===== config.mk =====
export PLATFORM = ihp-sg13g2
export DESIGN_NAME = stopwatch_ctrl
export DESIGN_NICKNAME = d
export VERILOG_FILES = /design/src/rtl/stopwatch_pkg.sv /design/src/rtl/stopwatch_ctrl_bcd_to_sseg.sv /design/src/rtl/stopwatch_ctrl.sv
export SDC_FILE = /design/constraint.sdc
export NUM_CORES = 1
export LEC_CHECK = 0
export ABC_AREA = 0
export BUFFER_PORTS_ARGS = -buffer_cell sg13g2_buf_2
export CAP_MARGIN = 30
export CELL_PAD_IN_SITES_DETAIL_PLACEMENT = 1
export CELL_PAD_IN_SITES_GLOBAL_PLACEMENT = 1
export CORE_MARGIN = 20
export CORE_UTILIZATION = 50
export CTS_BUF_LIST = sg13g2_buf_4
export DETAILED_ROUTE_END_ITERATION = 10
export HOLD_SLACK_MARGIN = 0.03
export PLACE_DENSITY_LB_ADDON = 0.12
export SYNTH_ARGS = -nofsm -noshare
export SYNTH_HDL_FRONTEND = slang
export SYNTH_HIERARCHICAL = 1
export SYNTH_SLANG_ARGS = --single-unit

===== constraint.sdc =====
create_clock -name clk -period 3.18 [get_ports clk]
set_clock_uncertainty 0.2 [all_clocks]
set_input_delay 0.636 -clock clk [delete_from_list [all_inputs] [get_ports clk]]
set_output_delay 0.636 -clock clk [all_outputs]
set_load 0.01 [all_outputs]

===== src/rtl/stopwatch_pkg.sv =====
// Shared types and constants for the stopwatch engine.
//   sw_state_e  : control FSM states
//   SSEG_TABLE  : active-low {g,f,e,d,c,b,a} patterns for digits 0-9
//   sseg_decode : BCD nibble to segment pattern, non-BCD codes blank
package stopwatch_pkg;

    typedef enum logic [1:0] {
        ST_IDLE   = 2'd0,
        ST_RUN    = 2'd1,
        ST_PAUSED = 2'd2
    } sw_state_e;

    localparam int unsigned SSEG_W = 7;

    localparam logic [SSEG_W-1:0] SSEG_BLANK = 7'b1111111;

    // Entry [d] is the pattern for digit d.
    localparam logic [9:0][SSEG_W-1:0] SSEG_TABLE = {
        7'b0010000,  // 9
        7'b0000000,  // 8
        7'b1111000,  // 7
        7'b0000010,  // 6
        7'b0010010,  // 5
        7'b0011001,  // 4
        7'b0110000,  // 3
        7'b0100100,  // 2
        7'b1111001,  // 1
        7'b1000000   // 0
    };

    function automatic logic [SSEG_W-1:0] sseg_decode(input logic [3:0] bcd);
        logic [SSEG_W-1:0] seg;
        if (bcd > 4'd9) begin
            seg = SSEG_BLANK;
        end else begin
            seg = SSEG_TABLE[bcd];
        end
        return seg;
    endfunction

endpackage


===== src/rtl/stopwatch_ctrl_bcd_to_sseg.sv =====
// Combinational BCD to 7-segment decoder.
//   bcd_i  : 4-bit BCD digit
//   sseg_o : active-low segments {g,f,e,d,c,b,a}; codes 10-15 blank
module bcd_to_sseg
    import stopwatch_pkg::*;
(
    input  logic [3:0]        bcd_i,
    output logic [SSEG_W-1:0] sseg_o
);

    always_comb begin
        sseg_o = sseg_decode(bcd_i);
    end

endmodule


===== src/rtl/stopwatch_ctrl.sv =====
// Stopwatch engine: run/pause/clear/lap control, N-digit BCD elapsed-time
// counter and multiplexed 7-segment scan driver.
//   clk, rst_n     : clock, async active-low reset
//   i_start_stop   : pulse, toggles run/pause
//   i_clear        : pulse, zeroes the stopwatch when not running
//   i_lap          : pulse, toggles lap freeze while running
//   o_bcd          : displayed value, packed BCD, digit 0 in [3:0]
//   o_running      : high in RUN
//   o_lap_active   : display frozen on lap value
//   o_overflow     : sticky, count passed all-nines
//   o_sseg         : active-low segments {g..a} of the scanned digit
//   o_seg_an       : active-low one-hot digit enable
//   o_dp           : active-low decimal point
module stopwatch_ctrl
    import stopwatch_pkg::*;
#(
    parameter int unsigned TICK_DIV   = 500000,
    parameter int unsigned NUM_DIGITS = 4,
    parameter int unsigned SCAN_DIV   = 50000,
    parameter int unsigned DP_POS     = 2,
    parameter int unsigned SATURATE   = 0
) (
    input  logic                    clk,
    input  logic                    rst_n,
    input  logic                    i_start_stop,
    input  logic                    i_clear,
    input  logic                    i_lap,
    output logic [4*NUM_DIGITS-1:0] o_bcd,
    output logic                    o_running,
    output logic                    o_lap_active,
    output logic                    o_overflow,
    output logic [SSEG_W-1:0]       o_sseg,
    output logic [NUM_DIGITS-1:0]   o_seg_an,
    output logic                    o_dp
);

    localparam int unsigned BCD_W  = 4 * NUM_DIGITS;
    localparam int unsigned TICK_W = $clog2(TICK_DIV);
    localparam int unsigned SCAN_W = (SCAN_DIV > 1) ? $clog2(SCAN_DIV) : 1;
    localparam int unsigned IDX_W  = (NUM_DIGITS > 1) ? $clog2(NUM_DIGITS) : 1;
    localparam logic        DP_RST = (DP_POS == 0) ? 1'b0 : 1'b1;

    sw_state_e             state_q, state_d;
    logic [BCD_W-1:0]      count_q, count_d;
    logic [BCD_W-1:0]      lap_q, lap_d;
    logic                  lap_active_q, lap_active_d;
    logic                  overflow_q, overflow_d;
    logic                  running_q, running_d;
    logic [TICK_W-1:0]     tick_q, tick_d;
    logic [SCAN_W-1:0]     scan_cnt_q, scan_cnt_d;
    logic [IDX_W-1:0]      scan_idx_q, scan_idx_d;
    logic [BCD_W-1:0]      bcd_q, bcd_d;
    logic [SSEG_W-1:0]     sseg_q, sseg_d;
    logic [NUM_DIGITS-1:0] seg_an_q, seg_an_d;
    logic                  dp_q, dp_d;

    logic [BCD_W-1:0]      count_inc;
    logic                  carry;
    logic                  all_nines;
    logic                  tick_fire;
    logic                  clear_req;
    logic [3:0]            scan_digit;

    // Decimal increment with ripple carry; carry out means count was all-nines.
    always_comb begin
        carry     = 1'b1;
        count_inc = count_q;
        for (int i = 0; i < NUM_DIGITS; i++) begin
            if (carry) begin
                if (count_q[4*i +: 4] == 4'd9) begin
                    count_inc[4*i +: 4] = 4'd0;
                end else begin
                    count_inc[4*i +: 4] = count_q[4*i +: 4] + 4'd1;
                    carry               = 1'b0;
                end
            end
        end
        all_nines = carry;
    end

    // Control FSM, tick prescaler, count and lap register.
    always_comb begin
        state_d      = state_q;
        count_d      = count_q;
        lap_d        = lap_q;
        lap_active_d = lap_active_q;
        overflow_d   = overflow_q;
        tick_d       = tick_q;

        tick_fire = (state_q == ST_RUN) && (tick_q == TICK_W'(TICK_DIV - 1));
        clear_req = i_clear && (state_q != ST_RUN);

        unique case (state_q)
            ST_IDLE: begin
                if (i_start_stop) begin
                    state_d = ST_RUN;
                end
            end
            ST_RUN: begin
                tick_d = tick_fire ? '0 : tick_q + TICK_W'(1);
                // A pause pulse swallows a coincident lap pulse.
                if (i_start_stop) begin
                    state_d = ST_PAUSED;
                end else if (i_lap) begin
                    if (lap_active_q) begin
                        lap_active_d = 1'b0;
                    end else begin
                        lap_d        = count_q;
                        lap_active_d = 1'b1;
                    end
                end
                if (tick_fire) begin
                    if (all_nines) begin
                        overflow_d = 1'b1;
                        if (SATURATE != 0) begin
                            state_d = ST_PAUSED;
                        end else begin
                            count_d = count_inc;
                        end
                    end else begin
                        count_d = count_inc;
                    end
                end
            end
            ST_PAUSED: begin
                if (i_clear) begin
                    state_d = ST_IDLE;
                end else if (i_start_stop) begin
                    state_d = ST_RUN;
                end
            end
            default: begin
                state_d = ST_IDLE;
            end
        endcase

        if (clear_req) begin
            count_d      = '0;
            tick_d       = '0;
            lap_d        = '0;
            lap_active_d = 1'b0;
            overflow_d   = 1'b0;
        end

        running_d = (state_d == ST_RUN);
        bcd_d     = lap_active_q ? lap_q : count_q;
    end

    // Digit scan; segments/anode/dp are computed from next-state values so the
    // registered trio always describes o_bcd at the current o_seg_an digit.
    always_comb begin
        scan_idx_d = scan_idx_q;
        if (scan_cnt_q == SCAN_W'(SCAN_DIV - 1)) begin
            scan_cnt_d = '0;
            if (scan_idx_q == IDX_W'(NUM_DIGITS - 1)) begin
                scan_idx_d = '0;
            end else begin
                scan_idx_d = scan_idx_q + IDX_W'(1);
            end
        end else begin
            scan_cnt_d = scan_cnt_q + SCAN_W'(1);
        end

        scan_digit = '0;
        for (int i = 0; i < NUM_DIGITS; i++) begin
            if (scan_idx_d == IDX_W'(i)) begin
                scan_digit = bcd_d[4*i +: 4];
            end
        end

        seg_an_d = ~(NUM_DIGITS'(1) << scan_idx_d);
        dp_d     = (32'(scan_idx_d) == DP_POS) ? 1'b0 : 1'b1;
    end

    bcd_to_sseg u_bcd_to_sseg (
        .bcd_i  (scan_digit),
        .sseg_o (sseg_d)
    );

    always_ff @(posedge clk or negedge rst_n) begin
        if (!rst_n) begin
            state_q      <= ST_IDLE;
            count_q      <= '0;
            lap_q        <= '0;
            lap_active_q <= 1'b0;
            overflow_q   <= 1'b0;
            running_q    <= 1'b0;
            tick_q       <= '0;
            scan_cnt_q   <= '0;
            scan_idx_q   <= '0;
            bcd_q        <= '0;
            sseg_q       <= SSEG_TABLE[0];
            seg_an_q     <= ~NUM_DIGITS'(1);
            dp_q         <= DP_RST;
        end else begin
            state_q      <= state_d;
            count_q      <= count_d;
            lap_q        <= lap_d;
            lap_active_q <= lap_active_d;
            overflow_q   <= overflow_d;
            running_q    <= running_d;
            tick_q       <= tick_d;
            scan_cnt_q   <= scan_cnt_d;
            scan_idx_q   <= scan_idx_d;
            bcd_q        <= bcd_d;
            sseg_q       <= sseg_d;
            seg_an_q     <= seg_an_d;
            dp_q         <= dp_d;
        end
    end

    assign o_bcd        = bcd_q;
    assign o_running    = running_q;
    assign o_lap_active = lap_active_q;
    assign o_overflow   = overflow_q;
    assign o_sseg       = sseg_q;
    assign o_seg_an     = seg_an_q;
    assign o_dp         = dp_q;

endmodule


==> metrics.txt, run 1 <==
# TYPE chip_impl_metric gauge
chip_impl_info{name="status",value="finished, violations left"} 1
chip_impl_info{name="failed_checks",value="max-fanout violations"} 1
chip_impl_metric{name="timing.max_slew.rel_slack",unit="%"} 80.08
chip_impl_metric{name="vdd.ir_drop.worst",unit="uV"} 3180
chip_impl_metric{name="initialDrtViolationCount",unit=""} 136
chip_impl_info{name="cts-root-buf",value="buf_4"} 1
chip_impl_metric{name="number_of_endpoints_with_negative_hold_slack_in_the_final_report",unit=""} 0
chip_impl_info{name="hold_path_class",value="reg2reg"} 1
chip_impl_metric{name="synth.net_count",unit=""} 546
chip_impl_metric{name="post_cts_resize_count",unit=""} 0
chip_impl_metric{name="fin_nets",unit=""} 604
chip_impl_metric{name="htree_num_levels",unit=""} 4
chip_impl_metric{name="insertedDiodeCount",unit=""} 0
chip_impl_metric{name="placement.setup.worst_slack",unit="ns"} 0.8508
chip_impl_metric{name="residual_antenna_violating_net_count_after_detailed_routing",unit=""} 0
chip_impl_metric{name="drt_wirelength",unit="um"} 15780
chip_impl_metric{name="floorplan.rows",unit=""} 34
chip_impl_metric{name="grt_use_total",unit="%"} 7.204
chip_impl_metric{name="worstPathMaxFanout",unit=""} 7
chip_impl_metric{name="place.port_buffers",unit=""} 35
chip_impl_metric{name="total_leakage_power",unit="nW"} 455.1
chip_impl_metric{name="timing.final.crit_share",unit="%"} 73.40
chip_impl_metric{name="setup_viol_count_final",unit=""} 0
chip_impl_metric{name="grt_antenna_before_repair",unit=""} 0
chip_impl_metric{name="fanout_violations",unit=""} 1
chip_impl_metric{name="min_period",unit="ns"} 2.334
chip_impl_metric{name="total_die_area",unit="um^2"} 30340
chip_impl_metric{name="post-route-util",unit="%"} 55.72
chip_impl_metric{name="p_comb_share",unit="%"} 7.4
chip_impl_metric{name="top_level_ports",unit=""} 36
chip_impl_metric{name="grt_remaining_overflow",unit=""} 0
chip_impl_metric{name="grt_pass1_wl",unit="um"} 26030
chip_impl_info{name="tritoncts",value="built"} 1
chip_impl_metric{name="syn_area_per_cell",unit="um^2"} 16.64
chip_impl_metric{name="maximum_number_of_pins_on_one_net_before_global_route_repair",unit=""} 17
chip_impl_metric{name="p_int",unit="mW"} 1.986
chip_impl_metric{name="hpwl",unit="um"} 11970
chip_impl_metric{name="layout-drive-gt1-share",unit="%"} 10.02
chip_impl_metric{name="cts.hold.buffers_added",unit=""} 0
chip_impl_metric{name="via_per_inst",unit=""} 6.388
chip_impl_metric{name="worstPathArrival",unit="ns"} 2.31
chip_impl_metric{name="clockPowerShare",unit="%"} 20.4
chip_impl_metric{name="clk_path_buf_depth",unit=""} 2
chip_impl_metric{name="place_inst",unit=""} 580
chip_impl_metric{name="starting_utilization_of_the_core_area",unit="%"} 52.31
chip_impl_metric{name="fp.dieH",unit="um"} 174.2
chip_impl_metric{name="core_area",unit="um^2"} 17210
chip_impl_metric{name="chipWidth",unit="um"} 174.2
chip_impl_metric{name="area.growth.synth_to_final",unit="%"} 6.530
chip_impl_metric{name="cts_buf_count",unit=""} 17
chip_impl_metric{name="power_density_of_the_placed_cells",unit="nW/um^2"} 252.0
chip_impl_metric{name="drc",unit=""} 0
chip_impl_metric{name="wl_per_cell",unit="um"} 25.91
chip_impl_metric{name="via_count",unit=""} 3890
chip_impl_info{name="crit_type",value="reg2reg"} 1
chip_impl_metric{name="floorplan.tapcells",unit=""} 0
chip_impl_metric{name="syn_area",unit="um^2"} 9003
chip_impl_info{name="rsz_0062_raised_after_global_routing",value="no"} 1
chip_impl_metric{name="insertion_delay",unit="ns"} 0.30
chip_impl_metric{name="pwr-share-seq",unit="%"} 72.2
chip_impl_metric{name="final_cells",unit=""} 609
chip_impl_metric{name="number_of_distinct_library_cells_after_synthesis",unit=""} 33
chip_impl_metric{name="cts.clk_slew.worst_paths",unit="ns"} 0.05
chip_impl_metric{name="synth.yosys.seq_area_share",unit="%"} 54.42
chip_impl_metric{name="switchingPower",unit="mW"} 0.4309
chip_impl_metric{name="yosys_register_bits",unit=""} 100
chip_impl_metric{name="postSynthCellCount",unit=""} 541
chip_impl_metric{name="cts.sink_count",unit=""} 100
chip_impl_info{name="startpoint_type",value="flop"} 1
chip_impl_metric{name="maxClockFrequency",unit="MHz"} 428.4
chip_impl_metric{name="setup_ws",unit="ns"} 0.8458
chip_impl_metric{name="timing_worst_slew_pin_value",unit="ns"} 0.4994
chip_impl_metric{name="final.setup.tns",unit="ns"} 0
chip_impl_metric{name="final-max-slew-violation-count",unit=""} 0
chip_impl_metric{name="yosysWarnings",unit=""} 4
chip_impl_metric{name="worst_path_required",unit="ns"} 3.16
chip_impl_metric{name="post_cts.repair.setup_buffers",unit=""} 0
chip_impl_metric{name="power_switching_share",unit="%"} 17.83
chip_impl_metric{name="timing.max_cap.violations",unit=""} 0
chip_impl_info{name="critPathCaptureType",value="flop"} 1
chip_impl_metric{name="drt_pass1_iterations",unit=""} 4
chip_impl_metric{name="first_global_vias",unit=""} 4147
chip_impl_metric{name="gpl.final_weighted_congestion",unit=""} 0.4926
==> cell type report <==
class | instances | area [um^2]
clock inverters | 12 | 65.32
inverters | 43 | 234.1
flip-flops and latches | 100 | 4899
fillers | 1156 | 7620
multi-input cells | 361 | 3531
repair buffers | 76 | 615.1
clock buffers | 17 | 246.8
==> sequential cells by signal (all words and copies together) (netlist names) <==
register and flops:
o_dp 1, o_overflow 1, count_q 16, state_q 1, tick_q 19, o_lap_active 1
lap_q 16, o_bcd 16, o_sseg 7, o_seg_an 3, scan_idx_q 2, scan_cnt_q 16
o_running 1
==> synthesized netlist by cell type <==
master	instances	area (um^2)
buf_1	25	181.4
nor2_2	1	10.89
or3_1	2	25.40
or4_1	1	14.52
nand3_1	29	263.1
or2_1	4	36.29
a21oi_2	1	14.52
mux2_1	14	254.0
o21ai_1	48	435.5
and4_1	6	87.09
xor2_1	7	101.6
nand2_1	61	442.7
nor2b_2	1	12.70
nand3b_1	3	38.10
a21o_1	6	76.20
a22oi_1	11	119.3
and3_1	2	25.40
nand4_1	11	119.8
xnor2_1	13	188.7
buf_4	1	14.52
nor4_1	10	108.9
nor3_2	3	48.99
inv_1	43	234.1
nor2b_1	14	127.0
nand2b_1	6	54.43
nor3_1	18	163.3
and2_1	8	72.58
a21oi_1	32	290.3
nor4_2	3	65.32
dfrbpq_1	100	4899
buf_2	8	72.58
buf_8	3	70.76
nor2_1	46	333.8
==> power by group through the flow <==
stage	Combinational [mW]	Sequential, mW	Clock (mW)
after CTS	0.181	1.74	0.502
after global routing	0.200	1.74	0.550
after floorplan	0.119	1.76	0
after global placement	0.174	1.77	0
after detailed placement	0.180	1.77	0
final	0.179	1.74	0.494
==> stage by stage <==
step | total power, mW | area, um^2 | hold slack [ns]
after floorplan | 1.880 | 9003 | 0.06318
after global placement | 1.943 | 9279 | 0.07401
after detailed placement | 1.950 | 9279 | 0.07890
after CTS | 2.427 | 9591 | 0.09347
after global routing | 2.494 | 9591 | 0.1141
final | 2.417 | 9591 | 0.09296
==> path summary, 6_finish.rpt <==
path / start / endpoint / slack [ns] / depth (start not counted)
max: scan_cnt_q[0] / o_sseg[0] / 0.85 / 10
min: o_overflow / o_overflow / 0.09 / 2
max reg2reg: scan_cnt_q[0] / o_sseg[0] / 0.85 / 10
min reg2reg: o_overflow / o_overflow / 0.09 / 2
max in group asynchronous: rst_n / tick_q[11] / 1.67 / 4
min in group asynchronous: rst_n / scan_cnt_q[14] / 0.39 / 1
==> critical path: stages, from the launching register on <==
cell and delay [ns]:
dfrbpq_1 0.24, nand3_1 0.14, nor2_1 0.15, and4_1 0.25, buf_1 0.15, buf_1 0.17
nor3_1 0.08, nor4_1 0.44, nor2b_1 0.24, a22oi_1 0.10, nand2_1 0.04
==> cell families after synthesis <==
| family | count (synthesis) | synth area share (%) |
|---|---|---|
| DFF | 100 | 54.42 |
| AOI/OAI and AO/OA | 98 | 10.39 |
| buffers and inverters | 80 | 6.369 |
| muxes | 14 | 2.822 |
| xor gates and xnor gates | 20 | 3.225 |
| and+or+nand+nor | 229 | 22.77 |
==> cell usage in the layout, fill, tap and decap left out, types with 2 or more instances in the layout <==
cell type	netlist	layout
dfrbpq_1	100	100
nand2_1	61	61
inv_1	43	55
o21ai_1	48	48
nor2_1	46	46
buf_1	25	41
buf_2	8	35
a21oi_1	32	32
nand3_1	29	29
nor3_1	18	18
buf_4	1	17
mux2_1	14	14
nor2b_1	14	14
xnor2_1	13	13
nand4_1	11	11
a22oi_1	11	11
nor4_1	10	10
and2_1	8	8
xor2_1	7	7
and4_1	6	6
a21o_1	6	6
nand2b_1	6	6
or2_1	4	4
nand3b_1	3	3
nor3_2	3	3
nor4_2	3	3
and3_1	2	2
or3_1	2	2
==> layer usage <==
layer   part of all wire [%]  GRT usage, %  routed length (um)  up-vias
Metal1                     -             -                   -     2024
Metal2                    56         18.88                8847     1816
Metal3                    43         10.89                6713       50
Metal4                   1.4             0                 220        0
Metal5                     0             0                   0        -
Power figures use the tool's default switching activity.
==> run 2, diff against run 1 <==
ABC_AREA = 1   (was 0)
CORE_UTILIZATION = 44   (was 50)
clock period = 1.9 ns   (was 3.18 ns; I/O delays follow)
==> run 2 against run 1 <==
Net effect: the flow finishes with violations (max-fanout violations, negative setup slack); worst hold slack worse by 0.0057 ns; critical path depth up 5; via count up 0.21%; clock power up 65%; total power up 110%; non-clock buffer count up 27; synthesized area down 5.3%.
==> metrics.txt, run 2 <==
# TYPE chip_impl_metric gauge
chip_impl_info{name="status",value="finished, violations left"} 1
chip_impl_info{name="failed_checks",value="max-fanout violations, negative setup slack"} 1
chip_impl_metric{name="worst_path_required",unit="ns"} 1.88
chip_impl_metric{name="grt_pass1_wl",unit="um"} 25400
chip_impl_metric{name="fin_nets",unit=""} 652
chip_impl_metric{name="setup_ws",unit="ns"} -0.01978
chip_impl_metric{name="cts_buf_count",unit=""} 17
chip_impl_metric{name="placed_area",unit="um^2"} 9143
chip_impl_metric{name="final.setup.tns",unit="ns"} -0.03043
chip_impl_metric{name="timing.final.crit_share",unit="%"} 101.0
chip_impl_metric{name="number_of_endpoints_with_negative_hold_slack_in_the_final_report",unit=""} 0
chip_impl_metric{name="via_count",unit=""} 3898
chip_impl_metric{name="synth_compound_gate_area_share",unit="%"} 9.337
chip_impl_metric{name="wl_per_cell",unit="um"} 24.30
chip_impl_metric{name="r2r.worst_path.cells",unit=""} 15
chip_impl_metric{name="cts.clk_slew.worst_paths",unit="ns"} 0.05
chip_impl_info{name="tritoncts",value="built"} 1
chip_impl_info{name="post_synth_most_frequent_cells",value="100 x dfrbpq_1, 91 x nand2_1, 82 x inv_1"} 1
chip_impl_info{name="ys_top_cells_by_area",value="dfrbpq_1 57%, nand2_1 7.7%, o21ai_1 5.6%"} 1
chip_impl_metric{name="top_level_ports",unit=""} 36
chip_impl_metric{name="floorplan.tapcells",unit=""} 0
chip_impl_metric{name="area.growth.synth_to_final",unit="%"} 13.87
chip_impl_metric{name="finalInstanceArea",unit="um^2"} 9711
chip_impl_info{name="min_from",value="scan_cnt_q[2]"} 1
chip_impl_metric{name="synth_simple_gate_area_share",unit="%"} 23.53
chip_impl_info{name="synth_flop_cell",value="dfrbpq_1"} 1
chip_impl_metric{name="number_of_distinct_library_cells_after_synthesis",unit=""} 29
chip_impl_metric{name="synth.yosys.seq_area_share",unit="%"} 57.45
chip_impl_metric{name="drt_pass1_iterations",unit=""} 4
chip_impl_info{name="rsz_0062_raised_after_global_routing",value="yes"} 1
chip_impl_metric{name="syn_area_per_cell",unit="um^2"} 15.94
chip_impl_info{name="crit_type",value="reg2reg"} 1
chip_impl_metric{name="chipWidth",unit="um"} 179.2
chip_impl_metric{name="residual_antenna_violating_net_count_after_detailed_routing",unit=""} 0
chip_impl_metric{name="initialDrtViolationCount",unit=""} 166
chip_impl_info{name="hold_path_class",value="reg2reg"} 1
chip_impl_metric{name="gpl.final_weighted_congestion",unit=""} 0.4531
chip_impl_metric{name="hpwl",unit="um"} 12260
chip_impl_metric{name="drt_wirelength",unit="um"} 15960
chip_impl_metric{name="grt_remaining_overflow",unit=""} 0
chip_impl_metric{name="synth_xor_area_share",unit="%"} 2.894
chip_impl_metric{name="maxClockFrequency",unit="MHz"} 520.9
chip_impl_metric{name="drc",unit=""} 0
chip_impl_metric{name="setup_viol_count_final",unit=""} 2
chip_impl_metric{name="maximum_number_of_pins_on_one_net_before_global_route_repair",unit=""} 17
chip_impl_info{name="cts-root-buf",value="buf_4"} 1
chip_impl_metric{name="timing.max_slew.rel_slack",unit="%"} 90.24
chip_impl_metric{name="synth.net_count",unit=""} 540
chip_impl_metric{name="worstPathArrival",unit="ns"} 1.90
chip_impl_metric{name="total_die_area",unit="um^2"} 32120
chip_impl_metric{name="yosysWarnings",unit=""} 4
chip_impl_metric{name="fp.dieH",unit="um"} 179.2
chip_impl_metric{name="first_global_vias",unit=""} 4129
chip_impl_metric{name="setup.reg_to_reg.worst_slack",unit="ns"} -0.02
chip_impl_metric{name="vdd.ir_drop.worst",unit="uV"} 6001
chip_impl_info{name="regToRegStartpoint",value="scan_cnt_q[11]"} 1
chip_impl_metric{name="htree_num_levels",unit=""} 4
chip_impl_metric{name="total_leakage_power",unit="nW"} 549.7
chip_impl_metric{name="core_area",unit="um^2"} 18880
chip_impl_metric{name="worstPathMaxFanout",unit=""} 5
chip_impl_metric{name="fill_cells",unit=""} 1313
chip_impl_metric{name="timing.max_cap.violations",unit=""} 0
chip_impl_metric{name="syn_area",unit="um^2"} 8528
chip_impl_metric{name="starting_utilization_of_the_core_area",unit="%"} 45.17
chip_impl_metric{name="power_density_of_the_placed_cells",unit="nW/um^2"} 521.3
chip_impl_metric{name="postSynthCellCount",unit=""} 535
chip_impl_metric{name="fanout_violations",unit=""} 1
chip_impl_info{name="yosys.cell_count.top_type",value="dfrbpq_1"} 1
chip_impl_metric{name="cts.sink_count",unit=""} 100
chip_impl_info{name="startpoint_type",value="flop"} 1
chip_impl_metric{name="floorplan.rows",unit=""} 36
chip_impl_metric{name="insertedDiodeCount",unit=""} 0
chip_impl_metric{name="largest_reg_flops",unit=""} 19
chip_impl_info{name="regToRegEndpoint",value="o_sseg[3]"} 1
chip_impl_info{name="registers.top_by_ff_count",value="tick_q"} 1
chip_impl_metric{name="via_per_inst",unit=""} 5.933
chip_impl_info{name="worst_setup_path_startpoint",value="scan_cnt_q[11]"} 1
chip_impl_metric{name="yosys_register_bits",unit=""} 100
chip_impl_metric{name="grt_use_total",unit="%"} 6.838
chip_impl_metric{name="place_inst",unit=""} 610
chip_impl_info{name="most-common-layout-cells",value="95 x dfrbpq_1, 92 x inv_1, 83 x nand2_1"} 1
chip_impl_metric{name="worst_hold_depth",unit=""} 1
chip_impl_info{name="largest_family_of_logic_cells_by_synthesized_area",value="simple AND/OR/NAND/NOR gates"} 1
chip_impl_metric{name="share_of_yosys_cell_area_claimed_by_the_top_area_cell_type",unit="%"} 57.45
chip_impl_metric{name="insertion_delay",unit="ns"} 0.30
chip_impl_metric{name="min_period",unit="ns"} 1.920
chip_impl_info{name="post-synth-top-area-cell",value="dfrbpq_1"} 1
chip_impl_metric{name="layout-drive-gt1-share",unit="%"} 17.05
chip_impl_info{name="critPathCaptureType",value="flop"} 1
chip_impl_info{name="mostFrequentLayoutCell",value="dfrbpq_1"} 1
chip_impl_metric{name="final_cells",unit=""} 657
chip_impl_metric{name="final-max-slew-violation-count",unit=""} 0
chip_impl_metric{name="timing_worst_slew_pin_value",unit="ns"} 0.2446
chip_impl_metric{name="place.port_buffers",unit=""} 35
chip_impl_metric{name="cts.hold.buffers_added",unit=""} 0
chip_impl_metric{name="grt_antenna_before_repair",unit=""} 0
chip_impl_metric{name="placement.setup.worst_slack",unit="ns"} -0.08434
chip_impl_metric{name="clk_path_buf_depth",unit=""} 2
chip_impl_info{name="hold_end",value="scan_cnt_q[2]"} 1
chip_impl_metric{name="finalHoldWorstSlack",unit="ns"} 0.08730
chip_impl_metric{name="synth_mux_area_share",unit="%"} 0
-- run 2: cell types whose count changed in the layout (fill, tap and decap cells not counted), moves of 8 or more --
cell,delta
buf_1,+16
nand3_1,+11
inv_1,+37
nor2_2,+8
mux2_1,-14
a21oi_1,-13
nand2_1,+22
nor2_1,-13
nand2_2,+16
-- run 2: worst max-delay path, stage by stage, from the launching register on --
cell      delay (ns)
dfrbpq_2        0.21
inv_2           0.06
nand4_1         0.13
nor3_2          0.14
nand3_1         0.15
buf_1           0.11
nand2_2         0.06
inv_1           0.07
nor2_2          0.13
nand2_1         0.08
nand3_1         0.13
buf_1           0.11
nand2_2         0.06
a21oi_2         0.07
nand2_2         0.06
nand2_1         0.03
-- run 2: cell families (layout without fill, tap and decap cells) --
group	after synthesis	count (layout)
simple gates	236	236
flops	100	100
buf+inv	97	219
compound gates	85	85
xor+xnor	17	17
-- run 2: per-stage QoR --
stage          power [mW]  util (%)
5_1_grt             5.316     51.44
3_3_place_gp        4.263     48.43
2_1_floorplan       3.899         -
4_1_cts             5.098     50.37
3_5_place_dp        4.290     48.43
6_report            5.062     51.44
-- run 2: metal layers --
layer | track usage (%) | wire [um] | up-vias
Metal5 | 0 | 0 | -
Metal4 | 0 | 59 | 0
Metal3 | 10.74 | 7055 | 12
Metal2 | 17.35 | 8847 | 1831
Metal1 | - | - | 2055
-- run 2: how the worst max path moves through the flow --
stage / slack [ns] / end
finish: -0.02 / o_sseg[3]
global route: -0.13 / o_sseg[6]
CTS: 0.005 / o_sseg[3]
detailed placement: -0.08 / o_sseg[6]
global placement: 0.04 / o_sseg[6]
floorplan: 0.15 / o_sseg[6]
-- run 2: area by class of cell --
cell class                 instances  area (um^2)  area share [%]
clock inverter                    12        65.32          0.6726
multi-input combinational        338         3119           32.12
sequential                       100         4908           50.54
clock buffer                      17        246.8           2.541
inverter                          87        500.8           5.157
timing repair buffer             103        870.9           8.969
-- run 2: timing repair --
item                                   CTS  global route
cloned                                   0             0
endpoints found under the hold margin    0             0
pin swaps                                3            21
setup endpoints to repair                7            13
setup buffers                            3            17
gates resized for setup                  4            22
-- run 2: power by group --
group	switching [mW]	internal [mW]
logic	0.590	0.279
registers	0.122	3.25
clock network	0.469	0.347
==> run 3, diff against run 2 <==
CELL_PAD_IN_SITES_DETAIL_PLACEMENT = default   (was 1)
CELL_PAD_IN_SITES_GLOBAL_PLACEMENT = default   (was 1)
CORE_UTILIZATION = 50   (was 44)
==> run 3 against run 2 <==
Net effect: the flow finishes with violations (max-fanout violations); register-to-register slack gained 0.06 ns; fmax grew 3.4%; sequential share of layout area grew 0.74 points; largest cell class unchanged; combinational power shrank 2.6%; largest power group unchanged; sequential cell count is the same; via count shrank 2.8%; sequential power is essentially flat; critical path depth shrank 1; global-route usage is essentially flat; non-clock buffer count shrank 9.
==> metrics.txt, run 3 (synthesized netlist as in run 2, its figures left out) <==
# TYPE chip_impl_metric gauge
chip_impl_metric{name="floorplan.tapcells",unit=""} 0
chip_impl_metric{name="via_count",unit=""} 3787
chip_impl_info{name="tritoncts",value="built"} 1
chip_impl_metric{name="first_global_vias",unit=""} 3864
chip_impl_metric{name="worst_path_required",unit="ns"} 1.88
chip_impl_metric{name="largest_reg_flops",unit=""} 19
chip_impl_metric{name="total_die_area",unit="um^2"} 29100
chip_impl_metric{name="area.growth.synth_to_final",unit="%"} 12.23
chip_impl_info{name="critPathCaptureType",value="flop"} 1
chip_impl_metric{name="grt_pass1_wl",unit="um"} 23140
chip_impl_metric{name="insertion_delay",unit="ns"} 0.29
chip_impl_metric{name="place.port_buffers",unit=""} 35
chip_impl_info{name="critPathMostFrequentCell",value="nand3_1"} 1
chip_impl_metric{name="number_of_endpoints_with_negative_hold_slack_in_the_final_report",unit=""} 0
chip_impl_metric{name="worstPathArrival",unit="ns"} 1.84
chip_impl_metric{name="layout-drive-gt1-share",unit="%"} 15.59
chip_impl_metric{name="vdd.ir_drop.worst",unit="uV"} 6778
chip_impl_info{name="status",value="finished, violations left"} 1
chip_impl_info{name="min_from",value="scan_cnt_q[0]"} 1
chip_impl_metric{name="total_leakage_power",unit="nW"} 457.2
chip_impl_metric{name="drt_wirelength",unit="um"} 14080
chip_impl_metric{name="final-seq-area",unit="um^2"} 4908
chip_impl_info{name="mostFrequentLayoutCell",value="dfrbpq_1"} 1
chip_impl_metric{name="residual_antenna_violating_net_count_after_detailed_routing",unit=""} 0
chip_impl_metric{name="setup_viol_count_final",unit=""} 0
chip_impl_info{name="most-common-layout-cells",value="95 x dfrbpq_1, 91 x inv_1, 90 x nand2_1"} 1
chip_impl_metric{name="cts_buf_count",unit=""} 17
chip_impl_metric{name="cts.sink_count",unit=""} 100
chip_impl_metric{name="post-route-util",unit="%"} 58.98
chip_impl_metric{name="timing.final.crit_share",unit="%"} 97.72
chip_impl_info{name="regToRegStartpoint",value="scan_cnt_q[5]"} 1
chip_impl_metric{name="min_period",unit="ns"} 1.857
chip_impl_info{name="crit_type",value="reg2reg"} 1
chip_impl_info{name="cp_cell_sequence",value="inv_2, nand4_1, nor3_2, nand3_1, xnor2_1, buf_2, nand3_1, nand3_1, buf_4, nand3_1, nand2_1, nand2_1, nand2_1, inv_1"} 1
chip_impl_metric{name="multiInputGateArea",unit="um^2"} 3079
chip_impl_metric{name="clk_path_buf_depth",unit=""} 2
chip_impl_metric{name="cts.clk_slew.worst_paths",unit="ns"} 0.05
chip_impl_metric{name="grt_antenna_before_repair",unit=""} 0
chip_impl_metric{name="via_per_inst",unit=""} 5.844
chip_impl_metric{name="cts.hold.buffers_added",unit=""} 0
chip_impl_metric{name="maxClockFrequency",unit="MHz"} 538.6
chip_impl_metric{name="clockPowerShare",unit="%"} 16.0
chip_impl_metric{name="drt_pass1_iterations",unit=""} 4
chip_impl_metric{name="gpl.final_weighted_congestion",unit=""} 0.4640
chip_impl_metric{name="fanout_violations",unit=""} 1
chip_impl_info{name="rsz_0062_raised_after_global_routing",value="yes"} 1
chip_impl_metric{name="initialDrtViolationCount",unit=""} 177
chip_impl_metric{name="insertedDiodeCount",unit=""} 0
chip_impl_metric{name="core_area",unit="um^2"} 16230
chip_impl_info{name="cpMaxStageDelayCell",value="dfrbpq_2"} 1
chip_impl_metric{name="worstPathMaxFanout",unit=""} 5
chip_impl_info{name="failed_checks",value="max-fanout violations"} 1
chip_impl_metric{name="max_stage_delay",unit="ns"} 0.20
chip_impl_metric{name="wl_per_cell",unit="um"} 21.73
chip_impl_metric{name="final-max-slew-violation-count",unit=""} 0
chip_impl_info{name="startpoint_type",value="flop"} 1
chip_impl_info{name="cts-root-buf",value="buf_4"} 1
chip_impl_metric{name="drc",unit=""} 0
chip_impl_metric{name="floorplan.rows",unit=""} 33
chip_impl_metric{name="maximum_number_of_pins_on_one_net_before_global_route_repair",unit=""} 17
chip_impl_metric{name="p_int",unit="mW"} 3.883
chip_impl_metric{name="chipWidth",unit="um"} 170.6
chip_impl_metric{name="power_density_of_the_placed_cells",unit="nW/um^2"} 524.0
chip_impl_metric{name="htree_num_levels",unit=""} 4
chip_impl_info{name="registers.top_by_ff_count",value="tick_q"} 1
chip_impl_metric{name="fp.dieH",unit="um"} 170.6
chip_impl_metric{name="pwr-share-seq",unit="%"} 67.1
chip_impl_metric{name="grt_remaining_overflow",unit=""} 0
chip_impl_metric{name="hpwl",unit="um"} 10800
chip_impl_metric{name="timing_worst_slew_pin_value",unit="ns"} 0.2625
chip_impl_metric{name="power_switching_share",unit="%"} 22.56
chip_impl_metric{name="top_level_ports",unit=""} 36
chip_impl_metric{name="timing.max_slew.rel_slack",unit="%"} 89.53
chip_impl_metric{name="starting_utilization_of_the_core_area",unit="%"} 52.56
chip_impl_metric{name="grt_use_total",unit="%"} 6.850
chip_impl_metric{name="power",unit="mW"} 5.015
chip_impl_metric{name="fin_nets",unit=""} 643
chip_impl_info{name="hold_path_class",value="reg2reg"} 1
chip_impl_metric{name="fill_cells",unit=""} 876
chip_impl_metric{name="p_comb_share",unit="%"} 16.9
chip_impl_metric{name="timing.max_cap.violations",unit=""} 0
chip_impl_metric{name="switchingPower",unit="mW"} 1.131
chip_impl_info{name="worst_setup_path_startpoint",value="scan_cnt_q[5]"} 1
run 3: area by class of cell:
class	count	share of cell area, %
Clock inverter	12	0.6825
Inverter	87	5.175
Sequential cell	100	51.28
Timing Repair Buffer	94	8.114
Clock buffer	17	2.578
Multi-Input combinational cell	338	32.17
run 3: final timing paths:
kind                                  to  slack (ns)  cells after the start
max                            o_sseg[6]        0.04                     14
min                        scan_cnt_q[0]        0.08                      1
max reg2reg                    o_sseg[6]        0.04                     14
min reg2reg                scan_cnt_q[0]        0.08                      1
max in group asynchronous     tick_q[10]        0.87                      3
min in group asynchronous     count_q[8]        0.23                      2
run 3: power by group through the flow:
stage	Sequential, mW	Combinational [mW]	Clock (mW)
2_1_floorplan	3.41	0.492	0
3_3_place_gp	3.40	0.836	0
3_5_place_dp	3.41	0.854	0
4_1_cts	3.36	0.860	0.835
5_1_grt	3.38	0.970	0.913
6_report	3.37	0.846	0.802
run 3: per-stage QoR:
stage	cells	area (um^2)	setup TNS [ns]	worst slack [ns]	hold WS, ns
detailed placement	608	9110	-0.02882	-0.02882	0.07350
finish	648	9571	0	0.04329	0.08337
global route	648	9571	-0.4161	-0.1165	0.05365
global placement	608	9110	0	0.06062	0.06736
CTS	638	9437	0	0.006934	0.06118
floorplan	535	8528	0	0.1532	0.05779
run 3: what timing repair did:
action,CTS,global route
pin swaps,1,10
setup buffers,1,10
gates resized for setup,0,17
endpoints found under the setup margin,2,18
run 3: worst max-delay path, delay by kind of cell (launching register included):
family	cells	cell delay (ns)
xor+xnor	1	0.18
buf+inv	4	0.32
flops	1	0.20
simple gates	9	0.83
run 3: per-layer routing:
layer | track usage, % | wire length, um | up-vias
Metal1 | - | - | 2034
Metal2 | 17.08 | 7226 | 1678
Metal3 | 11.01 | 6277 | 75
Metal4 | 0 | 579 | 0
Metal5 | 0 | 0 | -
